==> config.mk <==
export PLATFORM = ihp-sg13g2
export DESIGN_NAME = alu_seq
export DESIGN_NICKNAME = d
export VERILOG_FILES = /design/src/rtl/alu_pkg.sv /design/src/rtl/alu_mul_iter.sv /design/src/rtl/alu_seq.sv
export SDC_FILE = /design/constraint.sdc
export NUM_CORES = 1
export LEC_CHECK = 0
export BUFFER_PORTS_ARGS = -buffer_cell sg13g2_buf_2
export CAP_MARGIN = 20
export CORE_ASPECT_RATIO = 0.75
export CORE_MARGIN = 20
export CORE_UTILIZATION = 40
export DETAILED_ROUTE_END_ITERATION = 10
export GPL_ROUTABILITY_DRIVEN = 0
export SLEW_MARGIN = 20
export SYNTH_ARGS = -nofsm -noshare
export SYNTH_HDL_FRONTEND = slang
export SYNTH_SLANG_ARGS = --single-unit
==> constraint.sdc <==
create_clock -name clk -period 4.2 [get_ports clk]
set_input_delay 0.42 -clock clk [delete_from_list [all_inputs] [get_ports clk]]
set_output_delay 0.42 -clock clk [all_outputs]
set_load 0.01 [all_outputs]
==> src/rtl/alu_pkg.sv <==
// Shared constants for the sequential ALU: opcode values and FSM state encoding.
package alu_pkg;

  // Supported opcodes; every other code is reported as illegal.
  localparam int OP_ADD = 0;
  localparam int OP_SUB = 1;
  localparam int OP_MUL = 2;
  localparam int OP_AND = 3;
  localparam int OP_OR  = 4;

  // Control FSM states.
  typedef logic [1:0] state_t;
  localparam state_t ST_IDLE = 2'd0;
  localparam state_t ST_MUL  = 2'd1;
  localparam state_t ST_DONE = 2'd2;

endpackage

==> src/rtl/alu_mul_iter.sv <==
// Unsigned shift-add multiplier. The first partial product is folded into the
// load cycle, so product is final WIDTH cycles after start, while done is high.
module alu_mul_iter #(
  parameter int WIDTH = 32
) (
  input  logic               clk,
  input  logic               rst,
  input  logic               start,
  input  logic [WIDTH-1:0]   a,
  input  logic [WIDTH-1:0]   b,
  output logic               busy,
  output logic               done,
  output logic [2*WIDTH-1:0] product
);

  localparam int CW = $clog2(WIDTH);

  logic [2*WIDTH-1:0] acc_q, acc_d;
  logic [2*WIDTH-1:0] mcand_q, mcand_d;
  logic [WIDTH-1:0]   mplier_q, mplier_d;
  logic [CW-1:0]      cnt_q, cnt_d;
  logic               busy_q, busy_d;

  // Next-state: load (with bit 0 already applied), iterate, then idle holding the product.
  always_comb begin
    acc_d    = acc_q;
    mcand_d  = mcand_q;
    mplier_d = mplier_q;
    cnt_d    = cnt_q;
    busy_d   = busy_q;
    if (start) begin
      acc_d    = b[0] ? {{WIDTH{1'b0}}, a} : '0;
      mcand_d  = {{(WIDTH-1){1'b0}}, a, 1'b0};
      mplier_d = {1'b0, b[WIDTH-1:1]};
      cnt_d    = CW'(WIDTH-1);
      busy_d   = 1'b1;
    end else if (busy_q) begin
      if (cnt_q == '0) begin
        busy_d = 1'b0;
      end else begin
        if (mplier_q[0]) acc_d = acc_q + mcand_q;
        mcand_d  = mcand_q << 1;
        mplier_d = mplier_q >> 1;
        cnt_d    = cnt_q - CW'(1);
      end
    end
  end

  // State registers; reset clears the iteration counter and drops any run in progress.
  always_ff @(posedge clk) begin
    if (rst) begin
      acc_q    <= '0;
      mcand_q  <= '0;
      mplier_q <= '0;
      cnt_q    <= '0;
      busy_q   <= 1'b0;
    end else begin
      acc_q    <= acc_d;
      mcand_q  <= mcand_d;
      mplier_q <= mplier_d;
      cnt_q    <= cnt_d;
      busy_q   <= busy_d;
    end
  end

  assign busy    = busy_q;
  assign done    = busy_q && (cnt_q == '0);
  assign product = acc_q;

endmodule

==> src/rtl/alu_seq.sv <==
// Sequential ALU with valid/ready handshakes. One request in flight at a time;
// single-cycle ops complete in one cycle, MUL uses the iterative multiplier.
module alu_seq
  import alu_pkg::*;
#(
  parameter int WIDTH = 32,
  parameter int OPW   = 4
) (
  input  logic             clk,
  input  logic             rst,
  input  logic             in_valid,
  output logic             in_ready,
  input  logic [OPW-1:0]   op,
  input  logic [WIDTH-1:0] oper1,
  input  logic [WIDTH-1:0] oper2,
  output logic             out_valid,
  input  logic             out_ready,
  output logic [WIDTH-1:0] result,
  output logic             overflow,
  output logic             zero,
  output logic             illegal
);

  state_t           state_q, state_d;
  logic [OPW-1:0]   op_q, op_d;
  logic [WIDTH-1:0] a_q, a_d, b_q, b_d;

  logic               accept;
  logic               mul_busy, mul_done;
  logic [2*WIDTH-1:0] mul_prod;

  logic [WIDTH-1:0] sum, diff, res_c;
  logic             ovf_c, ill_c;

  assign in_ready = (state_q == ST_IDLE);
  assign accept   = in_valid && in_ready;

  alu_mul_iter #(.WIDTH(WIDTH)) u_mul (
    .clk     (clk),
    .rst     (rst),
    .start   (accept && (op == OPW'(OP_MUL))),
    .a       (oper1),
    .b       (oper2),
    .busy    (mul_busy),
    .done    (mul_done),
    .product (mul_prod)
  );

  // FSM next state and operand capture at acceptance.
  always_comb begin
    state_d = state_q;
    op_d    = op_q;
    a_d     = a_q;
    b_d     = b_q;
    case (state_q)
      ST_IDLE: if (accept) begin
        op_d    = op;
        a_d     = oper1;
        b_d     = oper2;
        state_d = (op == OPW'(OP_MUL)) ? ST_MUL : ST_DONE;
      end
      // An idle multiplier while in MUL can only mean a lost run; don't strand the FSM.
      ST_MUL:  if (mul_done || !mul_busy) state_d = ST_DONE;
      ST_DONE: if (out_ready) state_d = ST_IDLE;
      default: state_d = ST_IDLE;
    endcase
  end

  // Control and captured-request registers.
  always_ff @(posedge clk) begin
    if (rst) begin
      state_q <= ST_IDLE;
      op_q    <= '0;
      a_q     <= '0;
      b_q     <= '0;
    end else begin
      state_q <= state_d;
      op_q    <= op_d;
      a_q     <= a_d;
      b_q     <= b_d;
    end
  end

  assign sum  = a_q + b_q;
  assign diff = a_q - b_q;

  // Result and flags from the captured request; stable in DONE since nothing feeding them moves.
  always_comb begin
    res_c = '0;
    ovf_c = 1'b0;
    ill_c = 1'b0;
    case (op_q)
      OPW'(OP_ADD): begin
        res_c = sum;
        ovf_c = (a_q[WIDTH-1] == b_q[WIDTH-1]) && (sum[WIDTH-1] != a_q[WIDTH-1]);
      end
      OPW'(OP_SUB): begin
        res_c = diff;
        ovf_c = (a_q[WIDTH-1] != b_q[WIDTH-1]) && (diff[WIDTH-1] != a_q[WIDTH-1]);
      end
      OPW'(OP_MUL): begin
        res_c = mul_prod[WIDTH-1:0];
        ovf_c = |mul_prod[2*WIDTH-1:WIDTH];
      end
      OPW'(OP_AND): res_c = a_q & b_q;
      OPW'(OP_OR):  res_c = a_q | b_q;
      default:      ill_c = 1'b1;
    endcase
  end

  // Outputs only carry meaning in DONE; elsewhere they read as zero.
  assign out_valid = (state_q == ST_DONE);
  assign result    = out_valid ? res_c : '0;
  assign overflow  = out_valid && ovf_c;
  assign illegal   = out_valid && ill_c;
  assign zero      = out_valid && (res_c == '0);

endmodule

==> ihp-sg13g2_excerpts/config.mk <==
# Excerpt of ihp-sg13g2/config.mk
# A value set with ?= is a default, which the design's own settings replace.
export DONT_USE_CELLS += \
sg13g2_lgcp_1 \
sg13g2_sighold \
sg13g2_slgcp_1 \
sg13g2_dfrbp_2
export MIN_ROUTING_LAYER    ?= Metal2
export MAX_ROUTING_LAYER    ?= Metal5
==> ihp-sg13g2_excerpts/tech.lef <==
# Excerpt of ihp-sg13g2/lef/sg13g2_tech.lef
LAYER Metal1
  TYPE ROUTING ;
  DIRECTION HORIZONTAL ;
  PITCH 0.42 ;
  WIDTH 0.16 ;
END Metal1
LAYER Metal2
  TYPE ROUTING ;
  DIRECTION VERTICAL ;
  PITCH 0.48 ;
  WIDTH 0.20 ;
END Metal2
LAYER Metal3
  TYPE ROUTING ;
  DIRECTION HORIZONTAL ;
  PITCH 0.42 ;
  WIDTH 0.20 ;
END Metal3
LAYER Metal4
  TYPE ROUTING ;
  DIRECTION VERTICAL ;
  PITCH 0.48 ;
  WIDTH 0.20 ;
END Metal4
LAYER Metal5
  TYPE ROUTING ;
  DIRECTION HORIZONTAL ;
  PITCH 0.42 ;
  WIDTH 0.20 ;
END Metal5
# Excerpt of ihp-sg13g2/lef/sg13g2_stdcell.lef
SITE CoreSite
  CLASS CORE ;
  SIZE 0.48 BY 3.78 ;
END CoreSite
==> ihp-sg13g2_excerpts/setRC.tcl <==
# Excerpt of ihp-sg13g2/setRC.tcl
# Resistance in kohm and capacitance in pF, per um of wire. Final timing uses extracted values instead.
set_layer_rc -layer Metal2 -resistance 2.53519E-03 -capacitance 1.69121E-04
set_layer_rc -layer Metal3 -resistance 1.54329E-03 -capacitance 1.82832E-04
set_layer_rc -layer Metal4 -resistance 6.31424E-04 -capacitance 1.66454E-04
set_layer_rc -layer Metal5 -resistance 6.84051E-04 -capacitance 8.57431E-05
set_wire_rc -signal -resistance 2.07259E-03 -capacitance 1.73072E-04
set_wire_rc -clock -resistance 2.48603E-03 -capacitance 1.44812E-04
==> ihp-sg13g2_excerpts/cells.lib <==
/* An excerpt, not the whole library; the values are those that the flow read. Cells: for some kinds
   of gate, the type with the most total area after synthesis of run 1. Some cells of the worst
   setup path after synthesis of run 1 are included. Some of that path's arcs have their delay
   table, with only the index points near the path's slews and loads. Of an arc's conditions, only
   those that set its delay on the path are kept. The other tables are samples, cut to their first
   index points. Other cells, attributes and tables are omitted. */
/* ihp-sg13g2/lib/sg13g2_stdcell_typ_1p20V_25C.lib */
library (sg13g2_stdcell_typ_1p20V_25C) {
  delay_model : table_lookup;
  capacitive_load_unit (1,pf);
  leakage_power_unit : "1pW";
  time_unit : "1ns";
  voltage_unit : "1V";
  nom_temperature : 25;
  nom_voltage : 1.2;
  operating_conditions (sg13g2_stdcell_typ_1p20V_25C) {
    process : 1;
    temperature : 25;
    voltage : 1.2;
  }
  power_lut_template (POWER_7x7ds1) {
    variable_1 : input_transition_time;
    variable_2 : total_output_net_capacitance;
  }
  lu_table_template (TIMING_DELAY_7x7ds1) {
    variable_1 : input_net_transition;
    variable_2 : total_output_net_capacitance;
  }
  power_lut_template (passive_POWER_7x1ds1) {
    variable_1 : input_transition_time;
  }
  cell (sg13g2_a21o_1) {
    area : 12.7008;
    pin (X) {
      direction : "output";
      function : "((A1*A2)+B1)";
      timing () {
        related_pin : "B1";
        timing_sense : positive_unate;
        timing_type : combinational;
        when : "(A1 * !A2)";
        cell_fall (TIMING_DELAY_7x7ds1) {
          index_1 ("0.0186, 0.0966");
          index_2 ("0.001, 0.0234");
          values ( \
            "0.0901402, 0.154753", \
            "0.12255, 0.187535" \
          );
        }
      }
    }
    pin (A1) {
      direction : "input";
      capacitance : 0.00271758;
    }
    pin (A2) {
      direction : "input";
      capacitance : 0.00280734;
    }
    pin (B1) {
      direction : "input";
      capacitance : 0.00263163;
    }
  }
  cell (sg13g2_a21oi_1) {
    area : 9.072;
    cell_leakage_power : 114.477;
    pin (Y) {
      direction : "output";
      function : "!((A1*A2)+B1)";
    }
    pin (A1) {
      direction : "input";
      capacitance : 0.00301392;
    }
    pin (A2) {
      direction : "input";
      capacitance : 0.00304949;
    }
    pin (B1) {
      direction : "input";
      capacitance : 0.00287829;
    }
  }
  cell (sg13g2_buf_1) {
    area : 7.2576;
    cell_leakage_power : 110.317;
    pin (X) {
      direction : "output";
      function : "A";
    }
    pin (A) {
      direction : "input";
      capacitance : 0.00226339;
    }
  }
  cell (sg13g2_buf_4) {
    area : 14.5152;
    pin (X) {
      direction : "output";
      function : "A";
      timing () {
        related_pin : "A";
        timing_sense : positive_unate;
        timing_type : combinational;
        cell_fall (TIMING_DELAY_7x7ds1) {
          index_1 ("0.0186, 0.0966");
          index_2 ("0.001, 0.0936");
          values ( \
            "0.0624446, 0.126646", \
            "0.0998451, 0.165055" \
          );
        }
      }
    }
    pin (A) {
      direction : "input";
      capacitance : 0.00370215;
    }
  }
  cell (sg13g2_dfrbpq_1) {
    area : 48.9888;
    cell_leakage_power : 510.516;
    pin (Q) {
      direction : "output";
      function : "IQ";
    }
    pin (CLK) {
      direction : "input";
      capacitance : 0.00276968;
      internal_power () {
        rise_power (passive_POWER_7x1ds1) {
          index_1 ("0.0186, 0.0966, 0.174");
          values ( \
            "0.0110468, 0.0106605, 0.0106869" \
          );
        }
      }
    }
    pin (D) {
      direction : "input";
      capacitance : 0.00141962;
    }
    pin (RESET_B) {
      direction : "input";
      capacitance : 0.00508666;
    }
    ff (IQ,IQN) {
      clear : "RESET_B'";
      clocked_on : "CLK";
      next_state : "D";
    }
  }
  cell (sg13g2_nand2_1) {
    area : 7.2576;
    cell_leakage_power : 81.2456;
    pin (Y) {
      direction : "output";
      function : "!(A*B)";
      internal_power () {
        related_pin : "B";
        rise_power (POWER_7x7ds1) {
          index_1 ("0.0186, 0.0966");
          index_2 ("0.001, 0.0234, 0.039");
          values ( \
            "0.00191815, 0.00206323, 0.00203896", \
            "0.00176814, 0.00192937, 0.00193448" \
          );
        }
      }
    }
    pin (A) {
      direction : "input";
      capacitance : 0.00288593;
    }
    pin (B) {
      direction : "input";
      capacitance : 0.00297812;
    }
  }
  cell (sg13g2_nand3_1) {
    area : 9.072;
    pin (Y) {
      direction : "output";
      function : "!(A*B*C)";
      timing () {
        related_pin : "A";
        timing_sense : negative_unate;
        timing_type : combinational;
        cell_rise (TIMING_DELAY_7x7ds1) {
          index_1 ("0.0186, 0.0966");
          index_2 ("0.001, 0.0234");
          values ( \
            "0.0256186, 0.0893872", \
            "0.0492942, 0.132368" \
          );
        }
      }
    }
    pin (A) {
      direction : "input";
      capacitance : 0.00287977;
    }
    pin (B) {
      direction : "input";
      capacitance : 0.00300949;
    }
    pin (C) {
      direction : "input";
      capacitance : 0.00297917;
    }
  }
  cell (sg13g2_nor2_1) {
    area : 7.2576;
    cell_leakage_power : 82.9235;
    pin (Y) {
      direction : "output";
      function : "!(A+B)";
    }
    pin (A) {
      direction : "input";
      capacitance : 0.00304068;
    }
    pin (B) {
      direction : "input";
      capacitance : 0.00291906;
    }
  }
  cell (sg13g2_o21ai_1) {
    area : 9.072;
    pin (Y) {
      direction : "output";
      function : "!((A1+A2)*B1)";
      timing () {
        related_pin : "A2";
        timing_sense : negative_unate;
        timing_type : combinational;
        cell_fall (TIMING_DELAY_7x7ds1) {
          index_1 ("0.0966, 0.174, 0.3294, 0.6408");
          index_2 ("0.001, 0.0234");
          values ( \
            "0.0625656, 0.168741", \
            "0.0752713, 0.197652", \
            "0.0903018, 0.244209", \
            "0.105905, 0.314431" \
          );
        }
      }
    }
    pin (A1) {
      direction : "input";
      capacitance : 0.00337155;
    }
    pin (A2) {
      direction : "input";
      capacitance : 0.0033406;
    }
    pin (B1) {
      direction : "input";
      capacitance : 0.00320963;
    }
  }
  cell (sg13g2_xor2_1) {
    area : 14.5152;
    pin (X) {
      direction : "output";
      function : "(A^B)";
      timing () {
        related_pin : "A";
        timing_sense : positive_unate;
        timing_type : combinational;
        when : "!B";
        cell_fall (TIMING_DELAY_7x7ds1) {
          index_1 ("0.0186, 0.0966");
          index_2 ("0.001, 0.0234");
          values ( \
            "0.0876569, 0.14919", \
            "0.116582, 0.179129" \
          );
        }
      }
    }
    pin (A) {
      direction : "input";
      capacitance : 0.00574527;
    }
    pin (B) {
      direction : "input";
      capacitance : 0.00513561;
    }
  }
}
; Use of the excerpt's cells after synthesis of run 1
[synth_cells_by_type]
columns = cell_type, n, total_area_um2
row1 = dfrbpq_1, 234, 11463.4
row2 = nand2_1, 483, 3505.4
row3 = a21oi_1, 381, 3456.4
row4 = buf_1, 312, 2264.4
row5 = nor2_1, 274, 1988.6
row6 = o21ai_1, 168, 1524.1
row7 = xor2_1, 58, 841.9
row8 = nand3_1, 65, 589.7
row9 = a21o_1, 31, 393.7
row10 = buf_4, 15, 217.7
row11 = other types (26), 764, 8337.1
row12 = total, 2785, 34582.4

; Worst setup path after synthesis of run 1, arc by arc
; No wires, ideal clock.
[synth_launch]
kind = register -> output
launch_clk_at_ns = 0.0000
[synth_path_arcs]
columns = cell_type, pins, edge_in_out, input_transition_ns, fanout, load_pF, arc_delay_ns
row1 = dfrbpq_1, CLK to Q, rise to rise, 0.0000, 1, 0.0173, 0.1948
row2 = buf_16, A to X, rise to rise, 0.0798, 7, 0.0237, 0.0901
row3 = xnor2_1, A to Y, rise to rise, 0.0228, 5, 0.0142, 0.1338
row4 = nand3_1, A to Y, rise to fall, 0.1459, 2, 0.0054, 0.1109
row5 = or3_1, A to X, fall to fall, 0.0888, 2, 0.0054, 0.1719
row6 = a21o_1, B1 to X, fall to fall, 0.0416, 1, 0.0036, 0.1070
row7 = buf_4, A to X, fall to fall, 0.0294, 4, 0.0118, 0.0751
row8 = a221oi_1, A1 to Y, fall to rise, 0.0246, 3, 0.0100, 0.1901
row9 = o21ai_1, A2 to Y, rise to fall, 0.1942, 1, 0.0028, 0.0872
row10 = a21o_1, A2 to X, fall to fall, 0.0492, 1, 0.0036, 0.1202
row11 = buf_4, A to X, fall to fall, 0.0300, 4, 0.0114, 0.0751
row12 = nand3_1, A to Y, fall to rise, 0.0243, 1, 0.0025, 0.0318
row13 = and4_1, C to X, rise to rise, 0.0418, 1, 0.0039, 0.1547
row14 = buf_4, A to X, rise to rise, 0.0424, 8, 0.0232, 0.1018
row15 = a21o_1, B1 to X, rise to rise, 0.0411, 2, 0.0057, 0.0766
row16 = and4_1, C to X, rise to rise, 0.0390, 1, 0.0087, 0.1717
row17 = buf_8, A to X, rise to rise, 0.0606, 4, 0.0133, 0.0811
row18 = a21o_1, A2 to X, rise to rise, 0.0223, 1, 0.0033, 0.0935
row19 = o21ai_1, B1 to Y, rise to fall, 0.0307, 2, 0.0086, 0.0667
row20 = xor2_1, A to X, fall to fall, 0.0739, 1, 0.0029, 0.1135
row21 = a221oi_1, B1 to Y, fall to rise, 0.0663, 1, 0.0033, 0.1326
row22 = o21ai_1, B1 to Y, rise to fall, 0.1124, 2, 0.0082, 0.0918
row23 = nor3_2, B to Y, fall to rise, 0.0759, 1, 0.0100, 0.1236
[synth_path_end]
arrival_time_ns = 2.5957
required_time_ns = 3.7800
slack_ns = 1.1843

==> impl_metrics.toml, run 1 <==
[die]
rows = 66
tap_cells = 0
die_x_um = 380
start_util = 0.408
core_sq_um = 84700
die_area_sq_um = 112000
fp.dieH_um = 295
io_pins = 109

[route]
num_vias = 18800
drtAntennaViolNets = 0
drtPass1Iterations = 5
drtIter0Drc = 1176
routedWlPerCell_um = 27.4
viasPerCell = 6.26
drc = 0
wirelength_um = 82100

[timing]
hold_viol_final = 0
tightest_slew_ns = 0.766
slew_violations = 0
rsz0062_at_grt = "false"
post-route-period-util = 0.926
tns_ns = 0
hold_ws_ns = 0.301
finalSetupViolCount = 0
finalClockSkew_ns = 0.0134
drv_fanout = 0
max-slew-margin-rel = 0.695
clock.fmax_mhz = 257
min_period_ns = 3.89
fin_ws_ns = 0.310

[logic_synthesis]
synth_seq_cells = 234
synth_top_area_share = 0.331
synth_cell_types = 36
netlist_area_sq_um = 34600
synth_area_leader_cell = "dfrbpq_1"
avgSynthCellArea_sq_um = 12.4
yosysSeqAreaShare = 0.331
synth_cells = 2785
ys_warn_count = 1
synthFlopType = "dfrbpq_1"
yosys-top-cells-area = "dfrbpq_1 33%, nand2_1 10%, a21oi_1 10%"

[critical_path]
crit_buf_inv = 2
required_ns = 3.78
cp_num_cells = 19
slowest_delay_ns = 0.27
ff2ff_path_depth = 17
regToRegEndpoint = "u_mul.product[62]"
crit_path_top_delay_cell = "and4_1"
crit-reg2reg-launch = "u_mul.product[1]"
end_kind = "primary output"
crit_path_max_fanout = 8
start_kind = "flip-flop"
r2r_slack_ns = 0.70
cpMostUsedCell = "a21o_1"
path_class = "reg -> out"
crit_family = "compound AO/OA/AOI/OAI gates"
worstPathArrival_ns = 3.47
crit_chain = "buf_1 -> xnor2_1 -> nand3_1 -> or3_1 -> a21o_1 -> a221oi_1 -> o21ai_1 -> a21o_1 -> nand3_1 -> and4_1 -> a21o_1 -> and4_1 -> a21o_1 -> o21ai_1 -> xor2_1 -> a221oi_1 -> o21ai_1 -> nor3_2 -> buf_2"

[final_layout]
layout_commonest_cell = "nand2_1"
area_growth_pct = 8.54
drive_gt1_frac = 0.0557
fillers = 5363
most-common-layout-cells = "483 x nand2_1, 381 x a21oi_1, 274 x nor2_1"
antenna_cells = 0
nets = 3068

[hold_path]
holdCritStartpoint = "a_q[21]"
hp-class = "reg -> reg"
holdPathEnd = "a_q[21]"
hold_path_depth = 2

[cts]
clock-root-buffer = "buf_16"
htreeDepth = 3
worstSkewPairLatency_ns = 0.27
cts_tree = "built"
cts.path.max_buffers = 3
cts.sinks = 234
cts.clk_slew.worst_paths_ns = 0.02
postCtsHoldBufs = 0
numCtsBuffers = 39

[flow_run]
cap_violations = 0

[pwr]
cellPowerDensity_nw_per_um2 = 159
power_uw = 5960
leakage_uw = 3.07
ir_worst_vdd_v = 0.00497

[grt]
grt_pass1_vias = 18300
grt_max_degree = 9
overflow = 0
antenna_found_initial = 0
grt_pass1_wl_um = 125000
grt_usage = 0.0934

[placed_design]
port_buffers = 108
pre_cts_ws_ns = 0.543
hpwl_um = 66700

[outcome]
status = "completed"
-- layout make-up --
| type | count | area (sq um) | area share |
|---|---|---|---|
| multi-input combinational | 2082 | 19500 | 0.519 |
| sequential | 234 | 11500 | 0.305 |
| timing repair buffer | 312 | 2460 | 0.0656 |
| clock buffer | 42 | 1910 | 0.0508 |
| tie | 234 | 1700 | 0.0452 |
| inverter | 93 | 508 | 0.0135 |
-- how the worst max path moves through the flow --
stage | startpoint | end | slack, ns
after global placement | b_q[2] | zero | 0.62
after floorplan | b_q[10] | zero | 1.18
after global routing | b_q[1] | zero | 0.06
after detailed placement | b_q[1] | zero | 0.54
final | a_q[4] | zero | 0.31
after CTS | b_q[1] | zero | 0.18
-- worst reg2reg max path, stage by stage, from the launching register on --
cell	delay, ns
dfrbpq_1	0.24
nand2_1	0.17
o21ai_1	0.22
a21o_1	0.19
a221oi_1	0.19
or3_1	0.25
a221oi_1	0.22
nor4_2	0.10
a221oi_1	0.37
o21ai_1	0.27
o21ai_1	0.09
nand3_1	0.25
a21oi_2	0.13
nor4_2	0.08
o21ai_1	0.21
xnor2_1	0.15
or3_1	0.16
a21oi_1	0.08
-- logic make-up (layout without fill, tap and decap cells) --
logic type / after synthesis / after routing / synth area share
AOI/OAI and AO/OA: 697 / 697 / 0.199
xor gates and xnor gates: 171 / 171 / 0.0718
buffers and inverters: 468 / 447 / 0.105
DFF: 234 / 234 / 0.331
muxes: 6 / 6 / 0.00315
other: 1 / 234 / 0.000210
and+or+nand+nor: 1208 / 1208 / 0.290
-- what timing repair did --
item                                    CTS  global route
endpoints found under the setup margin    0             1
gates resized for setup                   0             0
setup buffers                             0             1
-- Yosys cell counts (all sizes together), types with 56 or more instances --
cell	number
nand3	65
inv	93
dfrbpq	234
nor3	56
xor2	58
buf	375
and2	72
xnor2	113
o21ai	168
a21oi	386
nand2	483
a221oi	61
nor2	278
-- sequential cells by signal, summed over array words and instances, names as in the netlist --
register        count
u_mul.product      64
u_mul.mcand_q      63
a_q                32
b_q                32
u_mul.mplier_q     31
u_mul.cnt_q         5
op_q                4
state_q             2
u_mul.busy          1
-- report_power, final --
part	switching (uW)	total [uW]	internal (uW)
combinational	409	627	219
sequential	54.9	3140	3080
clock	736	2190	1460
-- routing by layer --
layer	vias to the layer above	track usage	routed length [um]
Metal1	9566	-	-
Metal2	8599	0.215	39600
Metal3	589	0.162	39300
Metal4	4	0.00103	3240
Metal5	-	0	8
-- metrics by stage --
stage                     std cells  utilization  cell area [sq um]
after CTS                      2996        0.443              37500
after global placement         2954        0.421              35600
after global routing           2997        0.443              37500
after detailed placement       2954        0.421              35600
after floorplan                3018            -              36300
final                          2997        0.443              37500
Note: power is estimated with default switching activity, not from simulation.
==> run 2, diff against run 1 <==
--- a/config.mk
+++ b/config.mk
@@ -15,4 +15,5 @@
 export SLEW_MARGIN = 20
 export SYNTH_ARGS = -nofsm -noshare
 export SYNTH_HDL_FRONTEND = slang
+export SYNTH_HIERARCHICAL = 1
 export SYNTH_SLANG_ARGS = --single-unit
==> run 2 against run 1 <==
Global-route usage is essentially flat. Final cell count up 5.5%. Largest cell class unchanged. Critical path type unchanged. Largest power group unchanged. Hold slack worse by 0.0028 ns. Total power rose by 0.69%.
==> impl_metrics.toml, run 2 <==
[grt]
antenna_found_initial = 0
grt_pass1_wl_um = 130000
grt_usage = 0.0932
grt_pass1_vias = 19700
overflow = 0
grt_max_degree = 9

[placed_design]
dpl_cell_area_sq_um = 37300
port_buffers = 108
hpwl_um = 68500

[critical_path]
crit_path_top_delay_cell = "nor3_2"
crit_family = "simple AND/OR/NAND/NOR gates"
ff2ff_path_depth = 16
required_ns = 3.78
r2r_slack_ns = 1.16
regToRegEndpoint = "u_mul/product[61]"
crit-reg2reg-launch = "u_mul/product[2]"
crit_chain = "xor2_1 -> nand2_1 -> nor3_2 -> or3_1 -> a221oi_1 -> o21ai_1 -> xnor2_1 -> o21ai_1 -> a221oi_1 -> nand4_1 -> nor4_2 -> nand4_1 -> or4_1 -> nor4_2 -> buf_2"
path_class = "reg -> out"
crit_path_max_fanout = 8
start_kind = "flip-flop"
end_kind = "primary output"
slowest_delay_ns = 0.33
worstPathArrival_ns = 3.51
crit_buf_inv = 1

[cts]
cts.path.max_buffers = 3
cts.sinks = 234
cts_tree = "built"
htreeDepth = 3
cts.clk_slew.worst_paths_ns = 0.03
worstSkewPairLatency_ns = 0.27
clock-root-buffer = "buf_16"
numCtsBuffers = 39

[logic_synthesis]
synth_seq_cells = 234
avgSynthCellArea_sq_um = 12.6
ys_top_cells_by_count = "477 x nand2_1, 386 x a21oi_1, 330 x nor2_1"
synth_cell_types = 38
synthMostInstantiatedCell = "nand2_1"
yosys-top-cells-area = "dfrbpq_1 32%, a21oi_1 9.7%, nand2_1 9.6%"
synthFlopType = "dfrbpq_1"
synth_area_leader_cell = "dfrbpq_1"
yosysSeqAreaShare = 0.319
synth_top_area_share = 0.319
synth_cells = 2849
netlist_area_sq_um = 36000
ys_warn_count = 4

[final_layout]
layout_commonest_cell = "nand2_1"
drive_gt1_frac = 0.0563
antenna_cells = 0
fin_area_sq_um = 39300
area_growth_pct = 9.21
largest_reg_flops = 64
nets = 3232
most-common-layout-cells = "477 x nand2_1, 386 x a21oi_1, 330 x nor2_1"

[die]
fp.dieH_um = 300
start_util = 0.410
core_sq_um = 87600
tap_cells = 0
die_area_sq_um = 116000
die_x_um = 386
rows = 67
io_pins = 109

[pwr]
cellPowerDensity_nw_per_um2 = 153
leakage_uw = 3.17
ir_worst_vdd_v = 0.00616

[timing]
max-slew-margin-rel = 0.731
finalSetupViolCount = 0
drv_fanout = 0
hold_viol_final = 0
post-route-period-util = 0.935
min_period_ns = 3.93
clock.fmax_mhz = 255
tightest_slew_ns = 0.674
slew_violations = 0
rsz0062_at_grt = "false"
tns_ns = 0
finalClockSkew_ns = 0.0110

[route]
dr_wl_metal3_um = 39100
drtIter0Drc = 1298
drtPass1Iterations = 5
wl_metal2_um = 40900
wirelength_um = 84600
drtAntennaViolNets = 0
num_vias = 20100
routedWlPerCell_um = 26.8
viasPerCell = 6.35
drc = 0
routed-wl-metal4_um = 4490

[hold_path]
hp-class = "reg -> reg"
holdPathEnd = "b_q[4]"
hold_path_depth = 2
holdCritStartpoint = "b_q[4]"

[outcome]
status = "completed"

[flow_run]
cap_violations = 0
==> run 2: changes by cell type after synthesis, sizes merged, moves of 11 or more <==
| cell | change |
|---|---|
| buf | -78 |
| nor2 | +55 |
| xor2 | +21 |
| a22oi | +19 |
| a221oi | +17 |
| nor3 | +16 |
| nand3b | -14 |
| nand3 | -11 |
==> run 2: metrics by stage <==
step	worst slack, ns	hold WS [ns]	utilization	total power (uW)	std cells
after floorplan	1.32	0.274	-	3600	3081
after global placement	0.431	0.288	0.425	3790	3113
after detailed placement	0.335	0.296	0.425	3800	3113
after CTS	0.0154	0.253	0.447	6000	3157
after global routing	0.00443	0.256	0.448	6170	3161
final	0.272	0.298	0.448	6000	3161
==> run 2: final cells by class <==
class | instances | area [sq um]
sequential | 234 | 11500
inverter | 97 | 528
timing repair buffer | 335 | 2670
multi-input combinational | 2219 | 21000
clock buffer | 42 | 1910
tie | 234 | 1700
fill | 5459 | 48400
==> run 2: repair_timing <==
action | 4_1_cts | 5_1_grt
resized for setup | 0 | 2
setup endpoints to repair | 1 | 3
pin swaps | 1 | 5
setup buffers | 2 | 4
hold buffers | 0 | 0
==> run 2: cell families (layout without fill, tap and decap cells) <==
logic type / count (synthesis) / in the layout / share of synthesized area
other cells: 2 / 234 / 0.000404
flops: 234 / 234 / 0.319
buf+inv: 394 / 474 / 0.0972
simple gates: 1265 / 1265 / 0.290
xor+xnor: 195 / 195 / 0.0787
mux: 15 / 15 / 0.00757
compound gates: 744 / 744 / 0.207
==> run 2: power by group <==
| part | total (uW) | switching (uW) | internal [uW] |
|---|---|---|---|
| Sequential | 3130 | 45.2 | 3080 |
| Combinational | 677 | 442 | 235 |
| Clock | 2200 | 738 | 1450 |
==> run 2: per-layer routing <==
layer   track usage  vias to the layer above  share of wire
Metal5            0                        -         0.0018
Metal4      0.00317                       17          0.053
Metal3        0.159                      755           0.46
Metal2        0.217                     9142           0.48
Metal1            -                    10200              -
==> run 2: worst max path at each step <==
stage | from | end | slack (ns) | cells after the start
after floorplan | b_q[0] | zero | 1.32 | 19
after global placement | a_q[1] | zero | 0.43 | 17
after detailed placement | a_q[1] | zero | 0.33 | 17
after CTS | a_q[1] | zero | 0.02 | 17
after global routing | a_q[18] | zero | 0.004 | 17
final | b_q[11] | zero | 0.27 | 15
==> run 2: worst reg2reg max path: cells and delay by family, from the launching register on <==
kind                      cells  stage delay (ns)
AOI/OAI and AO/OA            12             2.12
xor gates and xnor gates      1             0.09
DFF                           1             0.22
and+or+nand+nor               3             0.47
